==> config.mk <==
export PLATFORM = asap7
export DESIGN_NAME = hazard_ctrl_seq
export DESIGN_NICKNAME = d
export VERILOG_FILES = /design/src/rtl/hazard_ctrl_seq.sv
export SDC_FILE = /design/constraint.sdc
export NUM_CORES = 1
export LEC_CHECK = 0
export ABC_AREA = 1
export BUFFER_PORTS_ARGS = -buffer_cell BUFx2_ASAP7_75t_R
export CORE_MARGIN = 0.5
export CORE_UTILIZATION = 49
export CORNER = BC
export CTS_CLUSTER_DIAMETER = 25
export CTS_CLUSTER_SIZE = 8
export DETAILED_ROUTE_END_ITERATION = 10
export PLACE_DENSITY = 0.83
export SLEW_MARGIN = 10
export SYNTH_ARGS = -nofsm -noshare
export SYNTH_HDL_FRONTEND = slang
export SYNTH_SLANG_ARGS = --single-unit
==> constraint.sdc <==
# times in ps, capacitances in fF
create_clock -name clk -period 173 [get_ports clk]
set_input_delay 0 -clock clk [delete_from_list [all_inputs] [get_ports clk]]
set_output_delay 0 -clock clk [all_outputs]
set_load 0.5 [all_outputs]
==> src/rtl/hazard_ctrl_seq.sv <==
// Hazard controller beside the ID/EX datapath: N-deep operand forwarding plus
// multi-cycle load-use stall and branch flush sequenced by a small FSM.
module hazard_ctrl_seq #(
    parameter int REG_W      = 5,
    parameter int FWD_STAGES = 2,
    parameter int LOAD_LAT   = 1,
    parameter int BR_FLUSH   = 1,
    parameter int CNT_W      = 16,
    localparam int SEL_W     = $clog2(FWD_STAGES + 1)
) (
    input  logic                        clk,
    input  logic                        reset,
    input  logic [REG_W-1:0]            rs_d,
    input  logic [REG_W-1:0]            rt_d,
    input  logic [REG_W-1:0]            rs_e,
    input  logic [REG_W-1:0]            rt_e,
    input  logic [REG_W-1:0]            dst_e,
    input  logic                        load_e,
    input  logic [FWD_STAGES*REG_W-1:0] dst_vec,
    input  logic [FWD_STAGES-1:0]       wr_vec,
    input  logic                        branch_taken_e,
    input  logic                        ext_stall,
    output logic [SEL_W-1:0]            fwd_a,
    output logic [SEL_W-1:0]            fwd_b,
    output logic                        stall_f,
    output logic                        stall_d,
    output logic                        flush_d,
    output logic                        flush_e,
    output logic                        busy,
    output logic [CNT_W-1:0]            stall_cycles
);
    localparam int CNT_MAX = ((LOAD_LAT > BR_FLUSH) ? LOAD_LAT : BR_FLUSH) - 1;
    localparam int CW      = (CNT_MAX > 0) ? $clog2(CNT_MAX + 1) : 1;

    typedef enum logic [1:0] {IDLE, LSTALL, BFLUSH} state_t;

    state_t           state, state_n;
    logic [CW-1:0]    cnt, cnt_n;
    logic [CNT_W-1:0] stall_cnt;
    logic [FWD_STAGES-1:0] match_a, match_b;
    logic [SEL_W-1:0] fa_raw, fb_raw;
    logic sf, sd, fd, fe;
    logic lhz, bhz;

    // Per-stage comparators; r0 is hard-wired zero and never forwarded.
    for (genvar k = 0; k < FWD_STAGES; k++) begin : g_match
        assign match_a[k] = wr_vec[k] && (dst_vec[k*REG_W +: REG_W] == rs_e) && (rs_e != '0);
        assign match_b[k] = wr_vec[k] && (dst_vec[k*REG_W +: REG_W] == rt_e) && (rt_e != '0);
    end

    // Scan oldest to youngest so the youngest matching stage is the last writer.
    always_comb begin
        fa_raw = '0;
        fb_raw = '0;
        for (int k = FWD_STAGES; k >= 1; k--) begin
            if (match_a[k-1]) fa_raw = SEL_W'(k);
            if (match_b[k-1]) fb_raw = SEL_W'(k);
        end
    end

    assign lhz = load_e && (dst_e != '0) && ((dst_e == rs_d) || (dst_e == rt_d));
    assign bhz = branch_taken_e;

    always_comb begin
        state_n = state;
        cnt_n   = cnt;
        sf      = 1'b0;
        sd      = 1'b0;
        fd      = 1'b0;
        fe      = 1'b0;
        if (!ext_stall) begin
            unique case (state)
                IDLE, LSTALL: begin
                    if (bhz) begin
                        // A taken branch squashes whatever the load stall was protecting.
                        fd = 1'b1;
                        fe = 1'b1;
                        if (BR_FLUSH > 1) begin
                            state_n = BFLUSH;
                            cnt_n   = CW'(BR_FLUSH - 2);
                        end else begin
                            state_n = IDLE;
                        end
                    end else if (state == LSTALL) begin
                        sf = 1'b1;
                        sd = 1'b1;
                        fe = 1'b1;
                        if (cnt == '0) state_n = IDLE;
                        else           cnt_n   = cnt - CW'(1);
                    end else if (lhz) begin
                        sf = 1'b1;
                        sd = 1'b1;
                        fe = 1'b1;
                        if (LOAD_LAT > 1) begin
                            state_n = LSTALL;
                            cnt_n   = CW'(LOAD_LAT - 2);
                        end
                    end
                end
                BFLUSH: begin
                    fd = 1'b1;
                    fe = 1'b1;
                    if (cnt == '0) state_n = IDLE;
                    else           cnt_n   = cnt - CW'(1);
                end
                default: state_n = IDLE;
            endcase
        end
    end

    always_ff @(posedge clk) begin
        if (reset) begin
            state     <= IDLE;
            cnt       <= '0;
            stall_cnt <= '0;
        end else begin
            state <= state_n;
            cnt   <= cnt_n;
            if (sf && (stall_cnt != '1)) stall_cnt <= stall_cnt + CNT_W'(1);
        end
    end

    // Everything reads as zero while reset is held, forwarding included.
    assign fwd_a        = reset ? '0 : fa_raw;
    assign fwd_b        = reset ? '0 : fb_raw;
    assign stall_f      = !reset && sf;
    assign stall_d      = !reset && sd;
    assign flush_d      = !reset && fd;
    assign flush_e      = !reset && fe;
    assign busy         = !reset && (state != IDLE);
    assign stall_cycles = reset ? '0 : stall_cnt;
endmodule

Word level (Yosys, flattened, before mapping)
Cells that the tools add are included.
{ "totals": {"reg_bits": 19, "input_bits": 42, "out_inout_bits": 25, "word_cells": 70} }
{ "classes": {"add_sub_neg": 2, "n_eq_ne": 12, "muxes": 26, "bitwise_logic": 1, "reduce_logical": 26} }
{ "op_table": {"columns": ["op", "count"], "rows": [
  ["$eq A5 B5 Y1", 6],
  ["$mux W2", 9],
  ["$add A16 B1 Y16 const B", 1],
  ["$mux W16", 1],
  ["$ne A16 B16 Y1 const B", 1],
  ["$logic_and A1 B1 Y1", 15],
  ["$reduce_bool A5 Y1", 3],
  ["$mux W1", 12],
  ["$pmux W1 S2", 3],
  ["$ne A2 B2 Y1 const B", 2],
  ["$pmux W2 S2", 1],
  ["$reduce_and A4 Y1", 1],
  ["$reduce_bool A2 Y1", 2],
  ["$ne A3 B3 Y1 const B", 1],
  ["$eq A2 B1 Y1 const B", 1],
  ["$eq A2 B2 Y1 const B", 1],
  ["$logic_not A2 Y1", 1],
  ["$reduce_and A2 Y1", 1],
  ["$reduce_or A2 Y1", 1],
  ["$logic_not A1 Y1", 1],
  ["$logic_or A1 B1 Y1", 1],
  ["$not A1 Y1", 1],
  ["$sub A1 B1 Y1 const B", 1]
]} }

Logic depth before layout (Yosys ltp)
Gate-level depths: netlist (run 1).
{ "logic_depth": {"word_depth": 9, "mapped_depth": 9, "mapped_depth_nobuf": 9} }

Worst setup path after synthesis (run 1)
No wires, ideal clock.
{ "synth_path": {"path_kind": "register to register", "from": "register stall_cnt[0]", "to": "register stall_cnt[14]", "setup_time_ps": 15.2, "arrival_time_ps": 184.2, "required_time_ps": 157.8, "slack_ps": -26.5, "stages_incl_launch_ff": 8, "path_buffers": 0, "period_less_slack_ps": 199.5, "cell_sequence": "DFFHQNx1 > NOR2x2 > NAND2x1 > NOR3x2 > AND3x1 > XOR2x2 > NOR2x1 > NOR2x2"} }
{ "synth_between": {"elab_chain_len": 2, "word_cells_on_any_way": 3, "cone_classes": "add/sub (1); eq/ne (1); reduce/logical (1)"} }
{ "synth_rtl": {"columns": ["element", "line_no", "text"], "rows": [
  ["from (decl)", "39", "logic [CNT_W-1:0] stall_cnt;"],
  ["from (signal assigned)", "119", "if (sf && (stall_cnt != '1)) stall_cnt <= stall_cnt + CNT_W'(1);"],
  ["branches (longest 2 deep; another with $add A16 B1 Y16)", null, null]
]} }
Several ways; the timed one is not identified.
A chain may end at the register's enable or synchronous reset.

Worst setup path in the final report (run 1)
{ "layout_path": {"from": "register stall_cnt[3]", "to": "register stall_cnt[13]"} }
The elaborated chain is that of the path after synthesis.

==> summary.txt, run 1 <==
Global route
  – First-pass GRT wire length: 908 um
  – GRT Residual Overflow: 0
  – All-Layer GR Usage: 8.80%
  – Via count of the first global-routing pass: 2280
  – M4 Usage GRT: 3.23%
  – Busiest grt layer: M3
  – Largest net degree at the start of global routing: 32
  – Grt M3 use: 19.3%
  – GR Layer Usage M2: 18.0%

Place
  – Placed Cells: 391
  – HPWL Detailed: 451 um
  – RePlAce Congestion: 0.530
  – I/O Buffers: 65

Cells and area
  – Final cell count without fillers: 402
  – Number of flip-flops in the largest register: 16
  – Largest Register: stall_cnt
  – ANT cells: 0
  – Layout area overhead: 31.0%
  – Fill cells: 316
  – Biggest regs: stall_cnt (16)
  – # nets final: 387
  – Util after Layout: 64.9%
  – Share of cells above drive strength 1: 48.3%

Synthesis
  – Synth warn: 1
  – Mapped Cells: 248
  – Synth async-reset ratio: 0%
  – Avg Inst Size Synth: 0.122 um2
  – Ys flop type: DFFHQNx1
  – Synth unique cells: 32
  – Post-Syn Nets: 290
  – #FFs+latches synth: 16
  – Synthesized area: 30.4 um2
  – Register area share after synthesis: 15.4%

Critical path
  – Worst setup SP type: flop
  – Crit path kind: reg -> reg
  – Crit end category: flop
  – CP arrival: 197 ps
  – Worst EP required: 195 ps
  – CP Max Fanout: 6

Power and ir drop
  – Power per cell area: 8740 nW/um2
  – Worst vdd ir: 2.17 mV
  – Leakage power: 28.3 nW

Die
  – Die Area: 78.7 um2
  – Initial Util: 49.5%
  – Core area: 61.3 um2
  – FP Rows: 29
  – Die width: 8.87 um
  – Top-level I/O count: 67
  – Die Y: 8.87 um

STA
  – Min Clock Period, post-route: 175 ps
  – Peak Freq: 5.72 GHz
  – Post-route setup slack: -1.73 ps
  – Crit share post-route: 101%
  – RSZ-0062 raised after global routing: true
  – Measured slew at the worst slew-check pin: 93.3 ps
  – Final setup fails: 8
  – Max-slew headroom: 70.8%
  – Clk_skew: 2.95 ps
  – Pins Over Slew Limit: 0
  – Fin. Hold Viols: 0
  – Hold_ws: 1.24 ps

Hold path
  – Hold WC Path Type: in -> reg

Detailed routing
  – DRT iter0 DRCs: 23
  – Routed WL: 529 um
  – Via count: 2277
  – Drt wl/cell: 1.32 um
  – DRC viols: 0
  – First-pass detailed-route iteration total: 2
  – Vias per cell: 5.66
  – Post-route ant nets: 0

Clock network
  – Total CTS buffers: 3
  – Clk buf depth: 2
  – Clk slew on worst S/H paths: 23 ps
  – H-Tree Depth: 1
  – Clock root buffer: BUFx2
  – CTS tree: built
  – CTS Sinks: 16
  – Worst-Skew Late Latency: 34 ps

Run status
  – Violated checks: negative setup slack
  – Outcome: finished, violations left

Run
  – Max cap viols: 0
[power breakdown]
| group | internal, W | total, W | switching, W |
|---|---|---|---|
| Sequential | 0.000139 | 0.000139 | 0.000000170 |
| Combinational | 0.0000640 | 0.000122 | 0.0000580 |
| Clock | 0.0000374 | 0.0000867 | 0.0000493 |
[stage by stage]
stage | setup TNS [ps] | setup slack, ps | total power (W) | instance area (um2)
floorplan | -219 | -18.3 | 0.000230 | 30.5
global placement | -73.0 | -6.86 | 0.000265 | 38.5
detailed placement | -108 | -9.62 | 0.000266 | 38.5
CTS | -0.575 | -0.575 | 0.000347 | 39.2
global route | -60.6 | -7.01 | 0.000358 | 39.8
finish | -9.93 | -1.73 | 0.000348 | 39.8
[kinds of logic (layout without fill, tap and decap cells)]
family / Yosys count / count (layout) / share of synthesized area, %
buffers and inverters: 50 / 146 / 10.3
AOI/OAI and AO/OA: 43 / 43 / 16.0
xor gates and xnor gates: 38 / 38 / 20.3
other: 1 / 1 / 0.144
and+or+nand+nor: 100 / 100 / 37.8
DFF: 16 / 16 / 15.4
[cell usage in the layout (no fill, tap or decap), types with 2 or more instances in the layout]
| master | count |
|---|---|
| INVx1 | 36 |
| NAND2x2 | 3 |
| OAI21x1 | 16 |
| OA21x2 | 2 |
| BUFx3 | 34 |
| NOR3x1 | 5 |
| NOR2x1 | 38 |
| XOR2x2 | 24 |
| NAND3x1 | 17 |
| XOR2x1 | 3 |
| NAND2x1 | 12 |
| BUFx2 | 69 |
| BUFx6f | 3 |
| DFFHQNx2 | 2 |
| OR5x1 | 3 |
| AND2x2 | 5 |
| NOR3x2 | 2 |
| DFFHQNx1 | 14 |
| AND3x1 | 3 |
| OR4x1 | 2 |
| XNOR2x1 | 2 |
| AO22x1 | 2 |
| AOI21x1 | 15 |
| XNOR2x2 | 9 |
| AO21x1 | 6 |
| NOR2x2 | 5 |
| AND5x1 | 2 |
[worst max-delay path, stage by stage, from the launching register on]
cell and delay (ps):
DFFHQNx1 47, NOR2x2 18, NAND3x2 18, NOR3x2 12, AND3x4 23, INVx6 8, BUFx12f 14, NAND3x1 9
AOI21x1 10
[final timing paths]
path	endpoint	from	cells after the start	slack, ps
worst max-delay path	stall_cnt[13]	stall_cnt[3]	8	-2
worst min-delay path	stall_cnt[12]	reset	5	1
worst max register to register	stall_cnt[13]	stall_cnt[3]	8	-2
worst min register to register	stall_cnt[9]	stall_cnt[9]	3	53
[what timing repair did]
item	in CTS	in global routing
hold buffers	1	0
setup endpoints to repair	14	12
endpoints found under the hold margin	1	0
resized for setup	2	4
setup buffers	2	4
cloned	0	0
pin swaps	1	6
[synthesized netlist by cell type, types with 2 or more instances]
master,count,area [um2]
XOR2x1,3,0.525
AO22x1,2,0.262
AOI21x1,15,1.75
AND2x2,5,0.437
BUFx2,6,0.437
OR5x1,3,0.350
AND3x1,5,0.437
NAND2x1,13,1.14
NAND2x2,2,0.292
NOR2x2,4,0.583
DFFHQNx1,16,4.67
XNOR2x2,9,1.44
BUFx6f,4,0.583
AO21x1,6,0.525
INVx1,37,1.62
OAI21x1,16,1.87
NAND3x1,17,2.73
NOR3x1,5,0.802
XNOR2x1,2,0.350
OR4x1,2,0.204
NOR2x1,39,3.41
AND5x1,2,0.233
XOR2x2,24,3.85
NOR3x2,2,0.583
OA21x2,2,0.204
[area by class of cell]
cell class              count  area (um2)  area share (%)
clock buffers               4       0.335           0.843
flip-flops and latches     16        4.69            11.8
repair buffers            104        8.49            21.3
multi-input cells         181        22.8            57.3
inverters                  38        1.75            4.40
tie cells                   1      0.0437           0.110
well taps                  58        1.69            4.25
[routing by layer]
layer | vias up | routed length (um)
M1 | 967 | -
M2 | 1164 | 187
M3 | 123 | 277
M4 | 23 | 52
M5 | 0 | 11
M6 | 0 | 0
M7 | - | 0
(Power assumes the default switching activity.)
==> run 2: changes to the inputs <==
Settings changed: CORE_UTILIZATION 49 to 50, PLACE_DENSITY 0.83 to 0.82.
Clock period 173 ps to 194 ps, I/O delays scaled along.
==> summary.txt, run 2 (synthesized netlist as in run 1, its figures left out) <==
Die
  – Top-level I/O count: 67 (unchanged)
  – Core area: 58.4 um2 (-4.8%)
  – Die Area: 77.3 um2 (-1.8%)
  – Die Y: 8.79 um (-0.89%)
  – Die width: 8.79 um (-0.89%)
  – Initial Util: 52.0% (+2.5 points)
  – FP Rows: 28 (-3.4%)

Hold path
  – Hold path cells: 5 (unchanged)
  – Hold WC Path Type: in -> reg

Clock network
  – CTS Sinks: 16 (unchanged)
  – CTS tree: built
  – Clk buf depth: 2 (unchanged)
  – Clock root buffer: BUFx2
  – Clk slew on worst S/H paths: 22 ps (about the same)
  – Total CTS buffers: 3 (unchanged)
  – Setup Fix Bufs, Post-CTS: 0 (-2)
  – Worst-Skew Late Latency: 33 ps (about the same)
  – H-Tree Depth: 1 (unchanged)

Power and ir drop
  – Int Power: 0.000208 W (-13%)
  – Clock network fraction of design power: 22.8% (-2.2 points)
  – Power per cell area: 8000 nW/um2 (-8.5%)
  – Flop pwr share: 41.2% (+1.3 points)
  – Switch share: 30.8% (-0.11 points)
  – Worst vdd ir: 2.58 mV (+19%)
  – Leakage power: 25.0 nW (-12%)
  – Sw Pwr: 0.0000926 W (-14%)
  – Comb pwr share: 35.9% (+0.8 points)

Cells and area
  – Biggest regs: stall_cnt (16)
  – Number of flip-flops in the largest register: 16 (unchanged)
  – Commonest non-fill, non-tap cell in the layout: BUFx2
  – # nets final: 368 (-4.9%)
  – Final cell count without fillers: 381 (-5.2%)
  – Largest Register: stall_cnt
  – Share of cells above drive strength 1: 43.7% (-4.6 points)
  – Most frequent cells in the layout: 70 x BUFx2, 39 x NOR2x1, 37 x INVx1, 24 x XOR2x2, 17 x NAND3x1
  – Layout area overhead: 23.8%
  – Util after Layout: 64.4% (-0.49 points)
  – ANT cells: 0 (unchanged)

Place
  – Placed Cells: 376 (-3.8%)
  – Setup WS pre-CTS: 4.76 ps (+14.4 ps)
  – I/O Buffers: 65 (unchanged)
  – RePlAce Congestion: 0.523 (-1.2%)
  – HPWL Detailed: 447 um (-0.69%)

Critical path
  – R2R Setup Slk: 6 ps (+7 ps)
  – Reg2reg end: stall_cnt[14]
  – CP arrival: 214 ps (+17 ps)
  – Setup crit start: stall_cnt[0]
  – Crit path kind: reg -> reg
  – CP Max Fanout: 9 (+3)
  – Worst setup SP type: flop
  – Crit path capture: stall_cnt[14]
  – Worst EP required: 219 ps (+24 ps)
  – Worst reg2reg path depth: 8 (unchanged)
  – Crit end category: flop
  – Worst r2r src: stall_cnt[0]

Detailed routing
  – Post-route ant nets: 0 (unchanged)
  – Drt wl/cell: 1.32 um (+0.33%)
  – Vias per cell: 5.74 (+1.4%)
  – First-pass detailed-route iteration total: 3 (+1)
  – Via count: 2188 (-3.9%)
  – DRT iter0 DRCs: 18 (-22%)
  – Wire length on M2: 193 um (+3.2%)
  – M3 WL: 255 um (-7.9%)
  – Routed WL: 503 um (-4.9%)
  – Top sig layer: M5
  – DRC viols: 0 (unchanged)
  – WL M4: 38 um (-27%)

Global route
  – All-Layer GR Usage: 8.57% (-0.22 points)
  – Via count of the first global-routing pass: 2242 (-1.7%)
  – First-pass GRT wire length: 861 um (-5.2%)
  – GRT Residual Overflow: 0 (unchanged)
  – Largest net degree at the start of global routing: 32 (unchanged)

Run status
  – Outcome: completed

STA
  – Final setup fails: 0 (-8)
  – Hold_ws: 3.73 ps (+2.48 ps)
  – Pins Over Slew Limit: 0 (unchanged)
  – Max-slew headroom: 68.7% (-2.1 points)
  – Clk_skew: 2.64 ps (-0.311 ps)
  – Fin. Hold Viols: 0 (unchanged)
  – Peak Freq: 5.31 GHz (-7.3%)
  – Min Clock Period, post-route: 188 ps (+13.7 ps)
  – Crit share post-route: 97.1% (-3.9 points)
  – Post-route setup slack: 5.58 ps (+7.31 ps)
  – Measured slew at the worst slew-check pin: 100 ps (+6.84 ps)
  – Final setup TNS: 0 ps (+9.93 ps)

Run
  – Max cap viols: 0 (unchanged)
-- run 2: cell count changes in the layout (fill, tap and decap cells not counted), sizes merged --
cell  delta
BUF     -19
-- run 2: timing repair --
action / CTS / global route
gates resized for setup: 0 / 1
hold buffers: 1 / 0
endpoints found under the setup margin: 0 / 9
hold endpoints to repair: 1 / 0
-- run 2: power by group through the flow --
stage	clock network, W	logic (W)	registers, W
floorplan	0	0.0000763	0.000129
CTS	0.0000690	0.000109	0.000124
global route	0.0000730	0.000112	0.000124
detailed placement	0	0.000108	0.000129
global placement	0	0.000107	0.000129
finish	0.0000686	0.000108	0.000124
-- run 2: worst max-delay path, stage by stage, from the launching register on --
cell and delay (ps):
DFFHQNx2 49, NOR2x2 18, NAND3x2 12, NOR3x2 12, AND3x1 33, INVx6 14, NAND2x1 17, NOR2x1 14
NOR2x2 8
-- run 2: how the worst min path moves through the flow --
stage	start	endpoint
finish	reset	stall_cnt[12]
global placement	reset	stall_cnt[12]
detailed placement	reset	stall_cnt[12]
CTS	reset	stall_cnt[12]
floorplan	branch_taken_e	flush_d
global route	reset	stall_cnt[12]
-- run 2: cell type report --
class                      instances  area [um2]
sequential                        16        4.68
timing repair buffer              85        6.62
inverter                          38        1.74
clock buffer                       4       0.292
tie                                1      0.0437
fill                             311        20.8
multi-input combinational        181        22.6
tap                               56        1.63
-- run 2: stage by stage --
step / power [W] / area [um2]
2_1_floorplan: 0.000205 / 30.4
3_3_place_gp: 0.000236 / 37.2
3_5_place_dp: 0.000237 / 37.2
4_1_cts: 0.000302 / 37.6
5_1_grt: 0.000309 / 37.6
6_report: 0.000301 / 37.6
-- run 2: per-layer routing --
| layer | track usage, % | up-vias |
|---|---|---|
| M1 | - | 931 |
| M2 | 17.9 | 1130 |
| M3 | 18.3 | 105 |
| M4 | 2.69 | 22 |
| M5 | 2.36 | 0 |
| M6 | 0 | 0 |
| M7 | 0 | - |
==> run 3: changes to the inputs <==
==> constraint.sdc (replaced) <==
# times in ps, capacitances in fF
create_clock -name clk -period 194 [get_ports clk]
set_input_delay 38.8 -clock clk [delete_from_list [all_inputs] [get_ports clk]]
set_output_delay 38.8 -clock clk [all_outputs]
set_load 0.5 [all_outputs]
==> summary.txt, run 3 (synthesized netlist as in run 1, its figures left out) <==
Run status
  – Outcome: finished, violations left
  – Violated checks: negative setup slack

STA
  – RSZ-0062 raised after global routing: true
  – Hold_ws: 34.5 ps (+30.7 ps)
  – Measured slew at the worst slew-check pin: 90.6 ps (-9.57 ps)
  – Fin. Hold Viols: 0 (unchanged)
  – Final setup fails: 2 (+2)
  – Post-route setup slack: -6.01 ps (-11.6 ps)
  – Pins Over Slew Limit: 0 (unchanged)
  – Crit share post-route: 103% (+6.0 points)
  – Min Clock Period, post-route: 200 ps (+11.6 ps)
  – Peak Freq: 5.00 GHz (-5.8%)
  – Clk_skew: 2.34 ps (-0.301 ps)
  – Max-slew headroom: 71.7% (+3.0 points)

Critical path
  – Worst reg2reg path depth: 9 (+1)
  – Crit end category: output pin
  – Worst path cell trace: BUFx3, XNOR2x1, NAND2x1, NOR3x1, OAI21x1, NOR2x2, NAND2x1, INVx1, BUFx3
  – Slowest cell on the critical path: XNOR2x1
  – R2R Setup Slk: 6 ps (about the same)
  – Setup crit start: dst_e[1]
  – Worst r2r src: stall_cnt[2]
  – CP arrival: 161 ps (-52 ps)
  – CP Max Fanout: 5 (-4)
  – CP max stage delay: 18 ps (-31 ps)
  – Worst EP required: 155 ps (-64 ps)
  – Crit path kind: in -> out
  – Reg2reg end: stall_cnt[8]
  – Worst setup SP type: input port

Detailed routing
  – First-pass detailed-route iteration total: 4 (+1)
  – Vias per cell: 5.65 (-1.6%)
  – Drt wl/cell: 1.33 um (+0.55%)
  – DRC viols: 0 (unchanged)
  – Via count: 2261 (+3.3%)
  – DRT iter0 DRCs: 21 (+3)
  – Post-route ant nets: 0 (unchanged)
  – Routed WL: 531 um (+5.6%)

Clock network
  – # hold bufs at CTS: 0 (-1)
  – Clock root buffer: BUFx2
  – Total CTS buffers: 3 (unchanged)
  – Clk buf depth: 2 (unchanged)
  – CTS tree: built
  – H-Tree Depth: 1 (unchanged)
  – Worst-Skew Late Latency: 33 ps (about the same)
  – Clk slew on worst S/H paths: 22 ps (about the same)
  – CTS Sinks: 16 (unchanged)

Cells and area
  – Final instance area: 39.9 um2 (+6.1%)
  – Biggest regs: stall_cnt (16)
  – # nets final: 387 (+5.2%)
  – Fill cells: 310 (-0.32%)
  – Number of flip-flops in the largest register: 16 (unchanged)
  – Util after Layout: 68.3% (+3.9 points)
  – Layout area overhead: 31.3%
  – Register area: 4.68 um2 (unchanged)
  – ANT cells: 0 (unchanged)
  – Multi-input logic area: 22.6 um2 (about the same)
  – Largest Register: stall_cnt
  – Share of cells above drive strength 1: 47.4% (+3.7 points)
  – Commonest non-fill, non-tap cell in the layout: BUFx2
  – Most frequent cells in the layout: 59 x BUFx2, 39 x NOR2x1, 39 x BUFx3, 36 x INVx1, 24 x XOR2x2

Hold path
  – Hold WC Path Type: in -> reg
  – WHS Endpoint: stall_cnt[12]
  – Hold path cells: 5 (unchanged)
  – HP Start: reset

Die
  – Initial Util: 52.0% (unchanged)
  – Top-level I/O count: 67 (unchanged)
  – FP Rows: 28 (unchanged)
  – Die width: 8.79 um (unchanged)
  – Die Area: 77.3 um2 (unchanged)
  – Core area: 58.4 um2 (unchanged)
  – Die Y: 8.79 um (unchanged)

Place
  – Setup WS pre-CTS: -10.4 ps (-15.2 ps)
  – RePlAce Congestion: 0.537 (+2.8%)
  – I/O Buffers: 65 (unchanged)
  – Dpl cell area: 38.7 um2 (+4.2%)
  – HPWL Detailed: 449 um (+0.40%)

Power and ir drop
  – Worst vdd ir: 2.19 mV (-15%)
  – Power per cell area: 8050 nW/um2 (+0.69%)
  – Leakage power: 27.7 nW (+11%)
  – Sw Pwr: 0.0000972 W (+4.9%)
  – Switch share: 30.3% (-0.55 points)
  – Int Power: 0.000224 W (+7.7%)
  – Flop pwr share: 38.6% (-2.6 points)
  – Clock network fraction of design power: 23.9% (+1.1 points)
  – Pwr Total: 0.000321 W (+6.8%)
  – Comb pwr share: 37.5% (+1.6 points)

Global route
  – First-pass GRT wire length: 900 um (+4.5%)
  – GRT Residual Overflow: 0 (unchanged)
  – Largest net degree at the start of global routing: 32 (unchanged)
  – Via count of the first global-routing pass: 2314 (+3.2%)
  – All-Layer GR Usage: 8.93% (+0.36 points)

Run
  – Max cap viols: 0 (unchanged)
## run 3: cell types whose count changed in the layout (fill, tap and decap cells not counted), sizes merged
cell | previous run | this run
BUF | 89 | 108
## run 3: worst max path at each step
stage	end	slack [ps]	depth (start not counted)
4_1_cts	stall_f	-4	10
3_5_place_dp	stall_f	-10	10
6_report	stall_f	-6	9
2_1_floorplan	stall_f	-2	9
5_1_grt	stall_f	-9	10
3_3_place_gp	stall_f	-9	9
## run 3: stage by stage
| step | setup TNS (ps) | cells |
|---|---|---|
| after floorplan | -1.89 | 248 |
| after global placement | -67.0 | 393 |
| after detailed placement | -85.7 | 393 |
| after CTS | -8.49 | 399 |
| after global routing | -18.9 | 400 |
| final | -11.9 | 400 |
## run 3: layout make-up
class                           count  area share, %
Clock buffer                        4          0.841
Tie cell                            1          0.110
Inverter                           38           4.39
Tap cell                           56           4.10
Sequential cell                    16           11.7
Multi-Input combinational cell    181           56.7
Timing Repair Buffer              104           22.2
## run 3: worst max-delay path, delay by kind of cell
| family | cells | cell delay [ps] |
|---|---|---|
| XOR/XNOR | 1 | 18 |
| AO/OA/AOI/OAI | 1 | 15 |
| buffers and inverters | 3 | 40 |
| AND/OR/NAND/NOR | 4 | 48 |
## run 3: what timing repair did
action                                  in CTS  in global routing
cloned                                       0                  0
pin swaps                                    9                  7
endpoints found under the setup margin       3                 14
setup buffers                                2                  1
resized for setup                           17                  4
hold endpoints to repair                     0                  0
## run 3: power groups by stage
stage                     Combinational, W  Clock [W]  Sequential [W]
after floorplan                  0.0000772          0        0.000129
after global placement            0.000115          0        0.000129
after detailed placement          0.000116          0        0.000129
after CTS                         0.000120  0.0000785        0.000124
after global routing              0.000125  0.0000827        0.000124
final                             0.000120  0.0000767        0.000124
## run 3: routing by layer
layer | track usage (%) | wire length, um | up-vias | part of all wire, %
M4 | 2.15 | 36 | 30 | 6.8
M7 | 0 | 0 | - | 0
M5 | 2.92 | 22 | 0 | 4.1
M1 | - | - | 967 | -
M2 | 17.9 | 187 | 1157 | 35
M3 | 19.8 | 284 | 107 | 53
M6 | 0 | 0 | 0 | 0
